<file path="src/rtl/alu_mc.sv">
// Multi-cycle ALU: single-cycle logic/arithmetic ops plus an iterative shift-add MUL,
// with a registered result, flags and a start/busy/done handshake.
module alu_mc #(
    parameter int WIDTH = 8
) (
    input  logic             clk,
    input  logic             rst,
    input  logic             start,
    input  logic [2:0]       opcode,
    input  logic [WIDTH-1:0] a,
    input  logic [WIDTH-1:0] b,
    output logic             busy,
    output logic             done,
    output logic [WIDTH-1:0] res,
    output logic             zero_flag,
    output logic             overflow_flag,
    output logic             carry_flag,
    output logic             negative_flag
);
    localparam int CW = $clog2(WIDTH + 1);
    localparam logic [CW-1:0] LAST = CW'(WIDTH - 1);

    typedef enum logic {IDLE, MUL} state_t;

    typedef struct packed {
        logic zero;
        logic ovf;
        logic carry;
        logic neg;
    } flags_t;

    state_t             state, state_n;
    logic [2*WIDTH-1:0] mcand, mcand_n, acc, acc_n, acc_add;
    logic [WIDTH-1:0]   mplier, mplier_n, res_q, res_n, r;
    logic [CW-1:0]      cnt, cnt_n;
    flags_t             flags_q, flags_n;
    logic               done_q, done_n, load, c, o;
    logic [WIDTH:0]     sum, diff;

    always_comb begin
        state_n  = state;
        mcand_n  = mcand;
        mplier_n = mplier;
        acc_n    = acc;
        cnt_n    = cnt;
        res_n    = res_q;
        flags_n  = flags_q;
        done_n   = 1'b0;
        load     = 1'b0;
        r        = '0;
        c        = 1'b0;
        o        = 1'b0;
        sum      = {1'b0, a} + {1'b0, b};
        diff     = {1'b0, a} - {1'b0, b};
        acc_add  = acc + (mplier[0] ? mcand : '0);

        case (state)
            IDLE: begin
                if (start) begin
                    if (opcode == 3'b110) begin
                        mcand_n  = {{WIDTH{1'b0}}, a};
                        mplier_n = b;
                        acc_n    = '0;
                        cnt_n    = '0;
                        state_n  = MUL;
                    end else begin
                        load = 1'b1;
                        case (opcode)
                            3'b000: begin
                                r = sum[WIDTH-1:0];
                                c = sum[WIDTH];
                                o = (a[WIDTH-1] == b[WIDTH-1]) && (r[WIDTH-1] != a[WIDTH-1]);
                            end
                            3'b001: r = a & b;
                            3'b010: r = ~a;
                            3'b011: begin
                                // borrow out of the extended subtraction means a < b unsigned
                                r = diff[WIDTH-1:0];
                                c = diff[WIDTH];
                                o = (a[WIDTH-1] != b[WIDTH-1]) && (r[WIDTH-1] != a[WIDTH-1]);
                            end
                            3'b100:  r = a | b;
                            3'b101:  r = a ^ b;
                            default: r = '0;
                        endcase
                    end
                end
            end
            MUL: begin
                acc_n    = acc_add;
                mcand_n  = mcand << 1;
                mplier_n = mplier >> 1;
                cnt_n    = cnt + 1'b1;
                if (cnt == LAST) begin
                    load    = 1'b1;
                    r       = acc_add[WIDTH-1:0];
                    o       = |acc_add[2*WIDTH-1:WIDTH];
                    state_n = IDLE;
                end
            end
            default: state_n = IDLE;
        endcase

        if (load) begin
            res_n   = r;
            flags_n = '{zero: (r == '0), ovf: o, carry: c, neg: r[WIDTH-1]};
            done_n  = 1'b1;
        end
    end

    always_ff @(posedge clk) begin
        if (rst) begin
            state   <= IDLE;
            mcand   <= '0;
            mplier  <= '0;
            acc     <= '0;
            cnt     <= '0;
            res_q   <= '0;
            flags_q <= '0;
            done_q  <= 1'b0;
        end else begin
            state   <= state_n;
            mcand   <= mcand_n;
            mplier  <= mplier_n;
            acc     <= acc_n;
            cnt     <= cnt_n;
            res_q   <= res_n;
            flags_q <= flags_n;
            done_q  <= done_n;
        end
    end

    assign busy          = (state == MUL);
    assign done          = done_q;
    assign res           = res_q;
    assign zero_flag     = flags_q.zero;
    assign overflow_flag = flags_q.ovf;
    assign carry_flag    = flags_q.carry;
    assign negative_flag = flags_q.neg;
endmodule

</file>
<file path="config.mk">
export PLATFORM = asap7
export DESIGN_NAME = alu_mc
export DESIGN_NICKNAME = d
export VERILOG_FILES = /design/src/rtl/alu_mc.sv
export SDC_FILE = /design/constraint.sdc
export NUM_CORES = 1
export LEC_CHECK = 0
export ABC_AREA = 1
export BUFFER_PORTS_ARGS = -buffer_cell BUFx2_ASAP7_75t_R
export CAP_MARGIN = 5
export CORE_MARGIN = 0.5
export CORE_UTILIZATION = 56
export CORNER = TC
export DETAILED_ROUTE_END_ITERATION = 8
export GPL_TIMING_DRIVEN = 1
export PLACE_DENSITY = 0.81
export SETUP_SLACK_MARGIN = 10.0
export SLEW_MARGIN = 0
export SYNTH_ARGS = -nofsm -noshare
export SYNTH_HDL_FRONTEND = slang
export SYNTH_SLANG_ARGS = --single-unit
</file>
<file path="constraint.sdc">
# times in ps, capacitances in fF
create_clock -name clk -period 370 [get_ports clk]
set_clock_uncertainty 15 [all_clocks]
set_input_delay 37 -clock clk [delete_from_list [all_inputs] [get_ports clk]]
set_output_delay 37 -clock clk [all_outputs]
set_load 10 [all_outputs]
</file>
Word-level counts from Yosys, hierarchy flattened:

Index checks and enable logic that the tools add are counted.

* bits in registers: 58
* word-level logic and storage cells: 75
* input bits: 22
* output and inout port bits: 14

* muxes and demuxes: 36
* eq/ne operators: 13
* bitwise logic cells: 5
* reductions and logical operators: 6
* add/sub/neg operators: 4

Operator list (count)
* 16-bit 2-to-1 mux: 5
* 16-bit one-hot mux with 2 select lines: 2
* 8-bit one-hot mux with 6 select lines: 1
* 8-bit 2-to-1 mux: 5
* 8-bit one-hot mux with 2 select lines: 2
* 16-bit adder: 1
* 1-bit 2-to-1 mux: 13
* 1-bit one-hot mux with 2 select lines: 5
* 8-bit by 8-bit adder with 9-bit output: 1
* 3-bit == test, second input constant: 3
* 8-bit by 8-bit subtractor with 9-bit output: 1
* 8-bit AND: 1
* 8-bit zero test: 1
* 4-bit 2-to-1 mux: 2
* 8-bit NOT: 1
* 8-bit OR: 1
* 4-bit one-hot mux with 2 select lines: 1
* 8-bit OR reduction: 1
* 8-bit bitwise XOR: 1
* 3-bit by 2-bit == test with 1-bit output, second input constant: 2
* 4-bit by 1-bit adder with 4-bit output, second input constant: 1
* 4-bit by 3-bit == test with 1-bit output, second input constant: 1
* 2-bit != test, second input constant: 2
* 3-bit by 1-bit == test with 1-bit output, second input constant: 1
* other kinds (6): 9

Longest topological paths before layout:

Gate-level depths: netlist of the first run.

* depth in word-level cells: 7
* depth in mapped cells: 16
* depth with buffers taken out: 15

Worst setup path before layout of the first run:

Ideal clock, no wire load.

* path type: flip-flop to flip-flop
* start: register mplier[0]
* end: register flags_q, in the netlist overflow_flag
* stages on the path, launching flop included: 16
* arrival time: 361.5 ps
* buffers on the path: 1
* period minus slack after synthesis: 396.9 ps
* path slack: -26.9 ps
* path through: DFFHQNx1 -> BUFx12f -> NOR2x1 -> NAND2x1 -> INVx1 -> FAx1 -> INVx1 -> NAND2x1 -> AOI21x1 -> NAND3x1 -> NAND3x1 -> NAND2x1 -> AOI21x1 -> NAND2x1 -> OAI21x1 -> NAND2x2

* word-level cells in the longest chain between the ends: 5

Ends and longest elaborated chain
* from (decl): line 34 `logic [WIDTH-1:0] mplier, mplier_n, res_q, res_n, r;`
* from (signal assigned): line 124 `mplier <= mplier_n;`
* 16-bit 2-to-1 mux: line 55 `acc_add = acc + (mplier[0] ? mcand : '0);`
* 16-bit adder: line 55
* 8-bit OR reduction: line 97 `o = |acc_add[2*WIDTH-1:WIDTH];`
* 1-bit 2-to-1 mux: line 94 `if (cnt == LAST) begin`
* 1-bit one-hot mux with 2 select lines: line 57 `case (state)`
* to (signal assigned): line 128 `flags_q <= flags_n;`
* to (decl): line 36 `flags_t flags_q, flags_n;`

No other way between the ends.
A chain may end at the register's enable or synchronous reset.

Final worst setup path of the first run:

Same ends and word-level chain as after synthesis.

==> flow_results.xml, run 1 <==
<?xml version="1.0" encoding="UTF-8"?>
<metrics>
  <group name="detailed_routing">
    <metric name="dr.first_iter.drc_count" unit="">49</metric>
    <metric name="dr_wl_m3" unit="um">898</metric>
    <metric name="route.detailed.vias_per_inst" unit="">6.80</metric>
    <metric name="detailedRoute.firstPassIterationCount" unit="">4</metric>
    <metric name="ant_nets" unit="">0</metric>
    <metric name="total_number_of_vias" unit="">6095</metric>
    <metric name="wl_m2" unit="um">603</metric>
    <metric name="finalWirelength" unit="um">1650</metric>
    <metric name="detail_route.drc_violations" unit="">0</metric>
    <metric name="wl_per_cell" unit="um">1.84</metric>
    <metric name="m4_wirelength" unit="um">106</metric>
  </group>
  <group name="layout">
    <metric name="most-common-layout-cells" unit="">INVx1_ASAP7_75t_R (125), NAND2x1_ASAP7_75t_R (78), NOR2x1_ASAP7_75t_R (76)</metric>
    <metric name="area_growth_syn_to_layout" unit="%">12.0</metric>
    <metric name="utilization" unit="%">63.5</metric>
    <metric name="layout-drive-gt1-share" unit="%">32.3</metric>
    <metric name="n_antenna_cell" unit="">0</metric>
    <metric name="nets" unit="">828</metric>
    <metric name="layout_commonest_cell" unit="">INVx1_ASAP7_75t_R</metric>
    <metric name="postLayoutCellArea" unit="um^2">89.6</metric>
  </group>
  <group name="logic_synthesis">
    <metric name="syn_avg_cell_area" unit="um^2">0.107</metric>
    <metric name="synthesis.area" unit="um^2">80.0</metric>
    <metric name="postSynthNetCount" unit="">769</metric>
    <metric name="postSynthRegisterBits" unit="">57</metric>
    <metric name="synth_seq_area_share" unit="%">20.8</metric>
    <metric name="netlist_instances" unit="">744</metric>
    <metric name="yosys_warnings" unit="">1</metric>
    <metric name="ys_types" unit="">38</metric>
    <metric name="synthArstFlopShare" unit="%">0</metric>
    <metric name="ys_dominant_reg_cell" unit="">DFFHQNx1_ASAP7_75t_R</metric>
  </group>
  <group name="critical_path">
    <metric name="timing.critical_path.mode_cell" unit="">NOR2x1_ASAP7_75t_R</metric>
    <metric name="cp_data_required_time" unit="ps">405</metric>
    <metric name="crit_path_start" unit="">mplier[0]</metric>
    <metric name="slowest_cell_on_the_critical_path" unit="">DFFHQNx1_ASAP7_75t_R</metric>
    <metric name="r2r_start" unit="">mplier[0]</metric>
    <metric name="critPathKind" unit="">flop to flop</metric>
    <metric name="path_buf_inv" unit="">2</metric>
    <metric name="cell_family_contributing_the_most_delay_on_the_critical_path" unit="">simple AND/OR/NAND/NOR gates</metric>
    <metric name="slowest_delay" unit="ps">60</metric>
    <metric name="worst_setup_path_start_kind" unit="">flop</metric>
    <metric name="critPathCaptureType" unit="">flop</metric>
    <metric name="crit_arrival" unit="ps">410</metric>
    <metric name="path_max_fanout" unit="">5</metric>
    <metric name="critical_path_cell_sequence" unit="">BUFx3 &gt; BUFx6f &gt; NOR2x1 &gt; XOR2x2 &gt; NAND2x1 &gt; NOR2x1 &gt; NAND3x1 &gt; OAI21x1 &gt; XOR2x2 &gt; NOR2x1 &gt; NAND2x1 &gt; OAI21x1 &gt; NAND2x2</metric>
  </group>
  <group name="sta">
    <metric name="timing_hold_violations_final" unit="">0</metric>
    <metric name="unrepaired_setup_endpoints_after_global_routing" unit="">yes</metric>
    <metric name="tightest_slew" unit="ps">98.0</metric>
    <metric name="hold-worst-slack" unit="ps">7.65</metric>
    <metric name="timing.fmax" unit="MHz">2660</metric>
    <metric name="post-route-period-util" unit="%">101</metric>
    <metric name="relSlewSlack" unit="%">69.4</metric>
    <metric name="finalWorstPathRequiredPeriod" unit="ps">375</metric>
    <metric name="timing.final.max_slew_violations" unit="">0</metric>
    <metric name="total_of_endpoints_with_negative_setup_slack_in_the_final_report" unit="">2</metric>
    <metric name="worst_slack" unit="ps">-5.29</metric>
  </group>
  <group name="pwr">
    <metric name="clock_network_fraction_of_design_power" unit="%">35.4</metric>
    <metric name="power.density" unit="mW/mm^2">5370</metric>
    <metric name="power_frac_seq" unit="%">39.6</metric>
    <metric name="post-layout-total-power" unit="mW">0.481</metric>
    <metric name="switching_share" unit="%">31.9</metric>
    <metric name="power.net_switching" unit="mW">0.153</metric>
    <metric name="power.ir.vdd_worst" unit="mV">1.66</metric>
    <metric name="comb_power_share" unit="%">25.0</metric>
    <metric name="power.static_leakage" unit="nW">85.9</metric>
    <metric name="intPower" unit="mW">0.327</metric>
  </group>
  <group name="floorplan">
    <metric name="chipWidth" unit="um">13.0</metric>
    <metric name="core_area" unit="um^2">141</metric>
    <metric name="top_level_i_o_count" unit="">36</metric>
    <metric name="std_cell_rows" unit="">44</metric>
    <metric name="dieArea" unit="um^2">168</metric>
    <metric name="start_util" unit="%">56.7</metric>
    <metric name="fp.dieH" unit="um">13.0</metric>
  </group>
  <group name="global_route">
    <metric name="pin_count_of_the_biggest_net_entering_global_routing" unit="">37</metric>
    <metric name="grt_first_pass_wirelength" unit="um">2630</metric>
    <metric name="globalRouteOverflowTotal" unit="">0</metric>
    <metric name="global_routing_usage_on_m3" unit="%">27.0</metric>
    <metric name="gr-usage-m2" unit="%">27.8</metric>
    <metric name="busiest_layer" unit="">M2</metric>
    <metric name="grtUsageTotal" unit="%">12.3</metric>
    <metric name="grt_pass1_vias" unit="">5747</metric>
    <metric name="m4_usage" unit="%">1.18</metric>
  </group>
  <group name="place">
    <metric name="post_dp_cell_area" unit="um^2">85.2</metric>
    <metric name="place.gp.congestion" unit="">0.544</metric>
    <metric name="portBuffers" unit="">35</metric>
    <metric name="dpl.hpwl" unit="um">1320</metric>
    <metric name="dp_worst_setup_slack" unit="ps">-3.77</metric>
  </group>
  <group name="flow_run">
    <metric name="cap_viol_max_count" unit="">0</metric>
  </group>
  <group name="clock_network">
    <metric name="path_clk_slew" unit="ps">22</metric>
    <metric name="clock_latency" unit="ps">62</metric>
    <metric name="cts_sinks" unit="">57</metric>
    <metric name="tritoncts_clock_tree" unit="">done</metric>
    <metric name="numCtsBuffers" unit="">9</metric>
    <metric name="cts-root-buf" unit="">BUFx4_ASAP7_75t_R</metric>
    <metric name="htree_levels" unit="">3</metric>
    <metric name="cts_max_path_buffers" unit="">2</metric>
  </group>
  <group name="status">
    <metric name="status" unit="">finished, violations left</metric>
    <metric name="failed_checks" unit="">setup timing</metric>
  </group>
  <group name="hold_path">
    <metric name="min-delay-path-class" unit="">primary input to flop</metric>
    <metric name="timing.hold.worst.start" unit="">b[7]</metric>
  </group>
</metrics>
-- power groups by stage --
stage / clock network [mW] / logic (mW) / registers (mW)
after floorplan: 0 / 0.101 / 0.197
after global placement: 0 / 0.116 / 0.198
after detailed placement: 0 / 0.118 / 0.198
after CTS: 0.171 / 0.119 / 0.191
after global routing: 0.177 / 0.125 / 0.191
final: 0.170 / 0.120 / 0.191
-- tightest hold or removal path: cells and delay by family --
| family | cells | cell delay (ps) |
|---|---|---|
| AOI/OAI and AO/OA | 1 | 23 |
| buffers and inverters | 1 | 19 |
| and+or+nand+nor | 1 | 18 |
-- metal layers --
metal / vias up / part of all wire (%)
M6: 0 / 0
M1: 2464 / -
M2: 3306 / 37
M4: 43 / 6.4
M5: 0 / 2.2
M7: - / 0
M3: 282 / 55
-- sequential cells by signal (all words and copies together) (netlist names) --
name,cells
acc,16
overflow_flag,1
done,1
carry_flag,1
zero_flag,1
busy,1
res,8
cnt,4
mcand,16
mplier,8
-- metrics by stage --
step | TNS, ps | cells
final | -6.00 | 896
after global routing | -45.6 | 896
after CTS | 0 | 886
after detailed placement | -3.77 | 864
after global placement | 0 | 864
after floorplan | -31.5 | 744
-- synthesized netlist by cell type (4+ instances only) --
cell type             number  area [um^2]
INVx2_ASAP7_75t_R          8        0.467
AO22x1_ASAP7_75t_R         9         1.18
XOR2x1_ASAP7_75t_R         4        0.700
AO32x1_ASAP7_75t_R        14         1.63
BUFx2_ASAP7_75t_R         25         1.82
AOI22x1_ASAP7_75t_R        4        0.583
AOI21x1_ASAP7_75t_R       43         5.02
AND2x2_ASAP7_75t_R        68         5.95
NOR2x1_ASAP7_75t_R        82         7.17
NAND3x1_ASAP7_75t_R       11         1.76
AND3x1_ASAP7_75t_R        14         1.22
OR3x1_ASAP7_75t_R          5        0.437
NAND2x2_ASAP7_75t_R        6        0.875
OAI22x1_ASAP7_75t_R        5        0.729
DFFHQNx1_ASAP7_75t_R      57         16.6
AO21x1_ASAP7_75t_R        44         3.85
XOR2x2_ASAP7_75t_R        18         2.89
NAND2x1_ASAP7_75t_R       86         7.52
OAI21x1_ASAP7_75t_R       48         5.60
OA21x2_ASAP7_75t_R        23         2.35
INVx1_ASAP7_75t_R        130         5.69
NOR2x2_ASAP7_75t_R         9         1.31
-- layout make-up --
type	instances	area (um^2)
clock buffer	14	1.87
clock inverter	2	0.175
fill	691	51.5
inverter	139	6.31
multi-input combinational	518	55.4
sequential	57	16.6
tap	88	2.57
timing repair buffer	78	6.60
-- cell families (layout without fill, tap and decap cells) --
family | Yosys count | count (layout) | synth area share [%]
fa+ha+maj | 6 | 6 | 1.26
xor+xnor | 25 | 25 | 5.09
simple gates | 289 | 289 | 34.4
flops | 57 | 57 | 20.8
buf+inv | 169 | 233 | 10.9
compound gates | 198 | 198 | 27.6
-- final timing paths --
kind,endpoint,slack [ps],cells after the start
setup / recovery,overflow_flag,-5,13
hold / removal,mplier[7],8,3
setup reg to reg,overflow_flag,-5,13
hold reg to reg,mplier[1],38,1
-- repair_timing --
item,in CTS,in global routing
setup endpoints to repair,5,12
resized for setup,0,21
setup buffers,4,9
hold buffers,2,0
gates cloned,0,1
hold endpoints to repair,7,0
pin swaps,2,35
(Power assumes the default switching activity.)
==> run 2, diff against run 1 <==
SKIP_LAST_GASP = 1   (was unset)
clock period = 315 ps   (was 370 ps; I/O delays follow)
==> flow_results.xml, run 2 (synthesized netlist as in run 1, its figures left out) <==
<?xml version="1.0" encoding="UTF-8"?>
<metrics>
  <group name="sta">
    <metric name="timing_hold_violations_final" unit="">0</metric>
    <metric name="worst_slack" unit="ps">-54.1</metric>
    <metric name="relSlewSlack" unit="%">70.4</metric>
    <metric name="total_of_endpoints_with_negative_setup_slack_in_the_final_report" unit="">19</metric>
    <metric name="fin_tns_setup" unit="ps">-658</metric>
    <metric name="timing.fmax" unit="MHz">2710</metric>
    <metric name="finalWorstPathRequiredPeriod" unit="ps">369</metric>
    <metric name="timing.final.max_slew_violations" unit="">0</metric>
    <metric name="post-route-period-util" unit="%">117</metric>
    <metric name="unrepaired_setup_endpoints_after_global_routing" unit="">yes</metric>
    <metric name="tightest_slew" unit="ps">94.8</metric>
  </group>
  <group name="clock_network">
    <metric name="numCtsBuffers" unit="">9</metric>
    <metric name="cts_max_path_buffers" unit="">2</metric>
    <metric name="cts-root-buf" unit="">BUFx4_ASAP7_75t_R</metric>
    <metric name="htree_levels" unit="">3</metric>
    <metric name="cts_sinks" unit="">57</metric>
    <metric name="tritoncts_clock_tree" unit="">done</metric>
    <metric name="clock_latency" unit="ps">64</metric>
    <metric name="path_clk_slew" unit="ps">25</metric>
  </group>
  <group name="layout">
    <metric name="nets" unit="">903</metric>
    <metric name="reg.largest.list" unit="">acc (16), mcand (16)</metric>
    <metric name="most-common-layout-cells" unit="">INVx1_ASAP7_75t_R (128), BUFx3_ASAP7_75t_R (105), NAND2x1_ASAP7_75t_R (83)</metric>
    <metric name="layoutNonFillerInstCount" unit="">971</metric>
    <metric name="filler_cell_count" unit="">703</metric>
    <metric name="layout-drive-gt1-share" unit="%">36.9</metric>
    <metric name="n_antenna_cell" unit="">0</metric>
    <metric name="area_of_the_multi_input_gates" unit="um^2">55.0</metric>
    <metric name="layout_commonest_cell" unit="">INVx1_ASAP7_75t_R</metric>
    <metric name="area_growth_syn_to_layout" unit="%">20.5</metric>
    <metric name="utilization" unit="%">68.3</metric>
    <metric name="sequential_cell_area" unit="um^2">16.6</metric>
  </group>
  <group name="pwr">
    <metric name="power.net_switching" unit="mW">0.192</metric>
    <metric name="power_frac_seq" unit="%">38.3</metric>
    <metric name="intPower" unit="mW">0.390</metric>
    <metric name="power.density" unit="mW/mm^2">6050</metric>
    <metric name="power.static_leakage" unit="nW">97.6</metric>
    <metric name="clock_network_fraction_of_design_power" unit="%">34.5</metric>
    <metric name="post-layout-total-power" unit="mW">0.583</metric>
    <metric name="power.ir.vdd_worst" unit="mV">1.96</metric>
    <metric name="switching_share" unit="%">33.0</metric>
    <metric name="comb_power_share" unit="%">27.2</metric>
  </group>
  <group name="floorplan">
    <metric name="std_cell_rows" unit="">44</metric>
    <metric name="top_level_i_o_count" unit="">36</metric>
    <metric name="dieArea" unit="um^2">168</metric>
    <metric name="fp.dieH" unit="um">13.0</metric>
    <metric name="start_util" unit="%">56.7</metric>
    <metric name="core_area" unit="um^2">141</metric>
    <metric name="chipWidth" unit="um">13.0</metric>
  </group>
  <group name="detailed_routing">
    <metric name="total_number_of_vias" unit="">6336</metric>
    <metric name="route.detailed.vias_per_inst" unit="">6.53</metric>
    <metric name="detailedRoute.firstPassIterationCount" unit="">4</metric>
    <metric name="dr.first_iter.drc_count" unit="">84</metric>
    <metric name="ant_nets" unit="">0</metric>
    <metric name="detail_route.drc_violations" unit="">0</metric>
    <metric name="finalWirelength" unit="um">1620</metric>
    <metric name="wl_per_cell" unit="um">1.67</metric>
  </group>
  <group name="critical_path">
    <metric name="critPathKind" unit="">flop to flop</metric>
    <metric name="worst_setup_path_start_kind" unit="">flop</metric>
    <metric name="critPathCaptureType" unit="">flop</metric>
    <metric name="crit_arrival" unit="ps">404</metric>
    <metric name="cp_data_required_time" unit="ps">350</metric>
    <metric name="path_max_fanout" unit="">11</metric>
  </group>
  <group name="place">
    <metric name="dpl.cell_count" unit="">948</metric>
    <metric name="place.gp.congestion" unit="">0.592</metric>
    <metric name="dp_worst_setup_slack" unit="ps">-57.9</metric>
    <metric name="portBuffers" unit="">35</metric>
    <metric name="dpl.hpwl" unit="um">1370</metric>
  </group>
  <group name="hold_path">
    <metric name="min-delay-path-class" unit="">primary input to flop</metric>
  </group>
  <group name="global_route">
    <metric name="grtUsageTotal" unit="%">12.6</metric>
    <metric name="grt_pass1_vias" unit="">6152</metric>
    <metric name="pin_count_of_the_biggest_net_entering_global_routing" unit="">44</metric>
    <metric name="grt_first_pass_wirelength" unit="um">2710</metric>
    <metric name="globalRouteOverflowTotal" unit="">0</metric>
  </group>
  <group name="status">
    <metric name="status" unit="">finished, violations left</metric>
    <metric name="failed_checks" unit="">setup timing</metric>
  </group>
  <group name="flow_run">
    <metric name="cap_viol_max_count" unit="">0</metric>
  </group>
</metrics>
==> run 2: metal layers <==
layer	global-route usage (%)	wire, um
M2	25.9	539
M7	0	0
M4	0.844	115
M6	0	0
M5	2.84	29
M3	30.1	939
==> run 2: final timing paths <==
path              from             to  slack (ps)  cells after the start
max          mplier[0]  overflow_flag         -54                     14
min              start           busy           3                      3
max reg2reg  mplier[0]  overflow_flag         -54                     14
min reg2reg  mplier[4]      mplier[4]          38                      1
==> run 2: cell type report <==
type                            instances  area share (%)
Clock inverter                          5           0.742
Sequential cell                        57            17.3
Inverter                              139            6.52
Timing Repair Buffer                  153            14.1
Multi-Input combinational cell        518            57.1
Tap cell                               88            2.66
Clock buffer                           11            1.62
==> run 2: what timing repair did <==
action,CTS,global route
pin swaps,9,7
setup endpoints to repair,23,24
hold buffers,3,0
gates resized for setup,10,1
setup buffers,4,4
hold endpoints to repair,8,0
==> run 2: power groups by stage <==
stage               combinational [mW]  clock, mW  sequential, mW
floorplan                        0.119          0           0.232
finish                           0.159      0.201           0.223
global route                     0.165      0.209           0.223
global placement                 0.154          0           0.232
CTS                              0.158      0.201           0.223
detailed placement               0.157          0           0.232
==> run 2: through the flow <==
step / cell area (um^2) / hold WS, ps
after CTS: 96.1 / 2.40
after floorplan: 80.2 / 35.7
final: 96.3 / 3.47
after global placement: 93.1 / 36.9
after global routing: 96.3 / 1.76
after detailed placement: 93.1 / 38.3
==> run 2: critical path, cell delays in order, from the launching register on <==
cell and delay, ps:
DFFHQNx1_ASAP7_75t_R 64, BUFx6f_ASAP7_75t_R 32, NOR2x1_ASAP7_75t_R 20, NOR2x1_ASAP7_75t_R 16, INVx1_ASAP7_75t_R 15, NAND2x2_ASAP7_75t_R 21, NOR2x2_ASAP7_75t_R 22, AOI21x1_ASAP7_75t_R 27
AOI21x1_ASAP7_75t_R 17, NOR2x1_ASAP7_75t_R 16, XOR2x1_ASAP7_75t_R 27, NOR2x1_ASAP7_75t_R 16, NAND2x1_ASAP7_75t_R 18, OAI21x1_ASAP7_75t_R 15, NAND2x2_ASAP7_75t_R 12
==> run 3, diff against run 2 <==
CORE_UTILIZATION = 57   (was 56)
PLACE_DENSITY = 0.77   (was 0.81)
clock period = 420 ps   (was 315 ps; I/O delays follow)
==> flow_results.xml, run 3 (synthesized netlist as in run 1, its figures left out) <==
<?xml version="1.0" encoding="UTF-8"?>
<metrics>
  <group name="floorplan">
    <metric name="std_cell_rows" unit="">43</metric>
    <metric name="top_level_i_o_count" unit="">36</metric>
    <metric name="chipWidth" unit="um">12.8</metric>
    <metric name="fp.dieH" unit="um">12.8</metric>
    <metric name="dieArea" unit="um^2">165</metric>
    <metric name="start_util" unit="%">58.5</metric>
    <metric name="core_area" unit="um^2">137</metric>
  </group>
  <group name="layout">
    <metric name="reg.largest.list" unit="">acc (16), mcand (16)</metric>
    <metric name="area_growth_syn_to_layout" unit="%">6.67</metric>
    <metric name="nets" unit="">794</metric>
    <metric name="n_antenna_cell" unit="">0</metric>
    <metric name="layout-drive-gt1-share" unit="%">26.9</metric>
    <metric name="postLayoutCellArea" unit="um^2">85.3</metric>
    <metric name="most-common-layout-cells" unit="">INVx1_ASAP7_75t_R (130), NAND2x1_ASAP7_75t_R (86), NOR2x1_ASAP7_75t_R (82)</metric>
    <metric name="layout_commonest_cell" unit="">INVx1_ASAP7_75t_R</metric>
  </group>
  <group name="sta">
    <metric name="post-route-period-util" unit="%">92.4</metric>
    <metric name="finalWorstPathRequiredPeriod" unit="ps">388</metric>
    <metric name="timing.final.max_slew_violations" unit="">0</metric>
    <metric name="unrepaired_setup_endpoints_after_global_routing" unit="">no</metric>
    <metric name="relSlewSlack" unit="%">51.6</metric>
    <metric name="timing_hold_violations_final" unit="">0</metric>
    <metric name="timing.fmax" unit="MHz">2580</metric>
    <metric name="total_of_endpoints_with_negative_setup_slack_in_the_final_report" unit="">0</metric>
    <metric name="fin_tns_setup" unit="ps">0</metric>
    <metric name="tightest_slew" unit="ps">155</metric>
  </group>
  <group name="clock_network">
    <metric name="cts-root-buf" unit="">BUFx4_ASAP7_75t_R</metric>
    <metric name="clock_latency" unit="ps">61</metric>
    <metric name="tritoncts_clock_tree" unit="">done</metric>
    <metric name="path_clk_slew" unit="ps">21</metric>
    <metric name="post_cts_setup_bufs" unit="">0</metric>
    <metric name="cts_max_path_buffers" unit="">2</metric>
    <metric name="numCtsBuffers" unit="">9</metric>
    <metric name="cts_sinks" unit="">57</metric>
    <metric name="htree_levels" unit="">3</metric>
  </group>
  <group name="detailed_routing">
    <metric name="route.detailed.vias_per_inst" unit="">6.80</metric>
    <metric name="finalWirelength" unit="um">1510</metric>
    <metric name="detailedRoute.firstPassIterationCount" unit="">5</metric>
    <metric name="dr.first_iter.drc_count" unit="">75</metric>
    <metric name="wl_per_cell" unit="um">1.76</metric>
    <metric name="ant_nets" unit="">0</metric>
    <metric name="total_number_of_vias" unit="">5847</metric>
    <metric name="detail_route.drc_violations" unit="">0</metric>
  </group>
  <group name="status">
    <metric name="status" unit="">completed</metric>
  </group>
  <group name="critical_path">
    <metric name="cp_data_required_time" unit="ps">453</metric>
    <metric name="critPathCaptureType" unit="">flop</metric>
    <metric name="path_max_fanout" unit="">15</metric>
    <metric name="critPathKind" unit="">flop to flop</metric>
    <metric name="crit_arrival" unit="ps">421</metric>
    <metric name="worst_setup_path_start_kind" unit="">flop</metric>
    <metric name="register_to_register_setup_slack" unit="ps">32</metric>
  </group>
  <group name="global_route">
    <metric name="globalRouteOverflowTotal" unit="">0</metric>
    <metric name="grt_pass1_vias" unit="">5501</metric>
    <metric name="pin_count_of_the_biggest_net_entering_global_routing" unit="">43</metric>
    <metric name="grt_first_pass_wirelength" unit="um">2510</metric>
    <metric name="grtUsageTotal" unit="%">11.7</metric>
  </group>
  <group name="pwr">
    <metric name="switching_share" unit="%">33.0</metric>
    <metric name="power_frac_seq" unit="%">41.6</metric>
    <metric name="comb_power_share" unit="%">25.7</metric>
    <metric name="power.ir.vdd_worst" unit="mV">1.82</metric>
    <metric name="clock_network_fraction_of_design_power" unit="%">32.6</metric>
    <metric name="power.net_switching" unit="mW">0.133</metric>
    <metric name="intPower" unit="mW">0.270</metric>
    <metric name="power.density" unit="mW/mm^2">4720</metric>
    <metric name="power.static_leakage" unit="nW">77.5</metric>
  </group>
  <group name="place">
    <metric name="place.gp.congestion" unit="">0.567</metric>
    <metric name="portBuffers" unit="">35</metric>
    <metric name="post_dp_cell_area" unit="um^2">83.5</metric>
    <metric name="dpl.hpwl" unit="um">1230</metric>
  </group>
  <group name="hold_path">
    <metric name="min-delay-path-class" unit="">primary input to flop</metric>
  </group>
  <group name="flow_run">
    <metric name="cap_viol_max_count" unit="">0</metric>
  </group>
</metrics>
==> run 3: power by group through the flow <==
| stage | Combinational, mW | Clock, mW | Sequential [mW] |
|---|---|---|---|
| 2_1_floorplan | 0.0892 | 0 | 0.174 |
| 3_3_place_gp | 0.102 | 0 | 0.174 |
| 3_5_place_dp | 0.103 | 0 | 0.174 |
| 4_1_cts | 0.104 | 0.132 | 0.168 |
| 5_1_grt | 0.108 | 0.137 | 0.168 |
| 6_report | 0.104 | 0.132 | 0.168 |
==> run 3: worst paths after layout <==
check,from,end,depth (start not counted)
max,mplier[0],overflow_flag,14
min,b[7],mplier[7],3
min reg2reg,mplier[1],mplier[1],1
max reg2reg,mplier[0],overflow_flag,14
==> run 3: area by class of cell <==
cell class	instances	area (um^2)
Clock inverter	3	0.248
Inverter	139	6.23
Clock buffer	13	1.52
Timing Repair Buffer	44	3.56
Fill cell	743	51.4
Multi-Input combinational cell	518	54.6
Tap cell	86	2.51
Sequential cell	57	16.6
==> run 3: per-layer routing <==
metal | share of wire [%] | track usage (%) | vias to the layer above | wire (um)
M7 | 0 | 0 | - | 0
M2 | 37 | 25.7 | 3160 | 561
M6 | 0 | 0 | 0 | 0
M3 | 55 | 26.4 | 249 | 831
M4 | 5.9 | 1.44 | 40 | 90
M1 | - | - | 2398 | -
M5 | 1.9 | 2.59 | 0 | 29
==> run 3: worst max-delay path, cell delays in order (launching register included) <==
cell and delay (ps):
DFFHQNx1_ASAP7_75t_R 66, BUFx6f_ASAP7_75t_R 36, NOR2x1_ASAP7_75t_R 23, NOR2x1_ASAP7_75t_R 21, INVx1_ASAP7_75t_R 17, NAND2x2_ASAP7_75t_R 22, NOR2x2_ASAP7_75t_R 22, AOI21x1_ASAP7_75t_R 29
AOI21x1_ASAP7_75t_R 18, NOR2x1_ASAP7_75t_R 16, XOR2x1_ASAP7_75t_R 26, NOR2x1_ASAP7_75t_R 16, NAND2x1_ASAP7_75t_R 16, OAI21x1_ASAP7_75t_R 14, NAND2x2_ASAP7_75t_R 11
==> run 3: metrics by stage <==
stage | cells | util [%] | setup slack (ps) | hold slack, ps | total power, mW
6_report | 860 | 62.4 | 31.8 | 11.1 | 0.403
5_1_grt | 860 | 62.4 | 14.4 | 7.63 | 0.413
4_1_cts | 860 | 62.4 | 30.6 | 9.48 | 0.404
3_5_place_dp | 843 | 61.1 | 28.7 | 37.8 | 0.278
3_3_place_gp | 843 | 61.1 | 34.2 | 37.1 | 0.276
2_1_floorplan | 744 | - | 23.1 | 35.7 | 0.263
==> run 3: timing repair <==
action                     in CTS  in global routing
hold endpoints to repair        6                  0
hold buffers                    1                  0
setup endpoints to repair       0                  0
resized for setup               0                  0
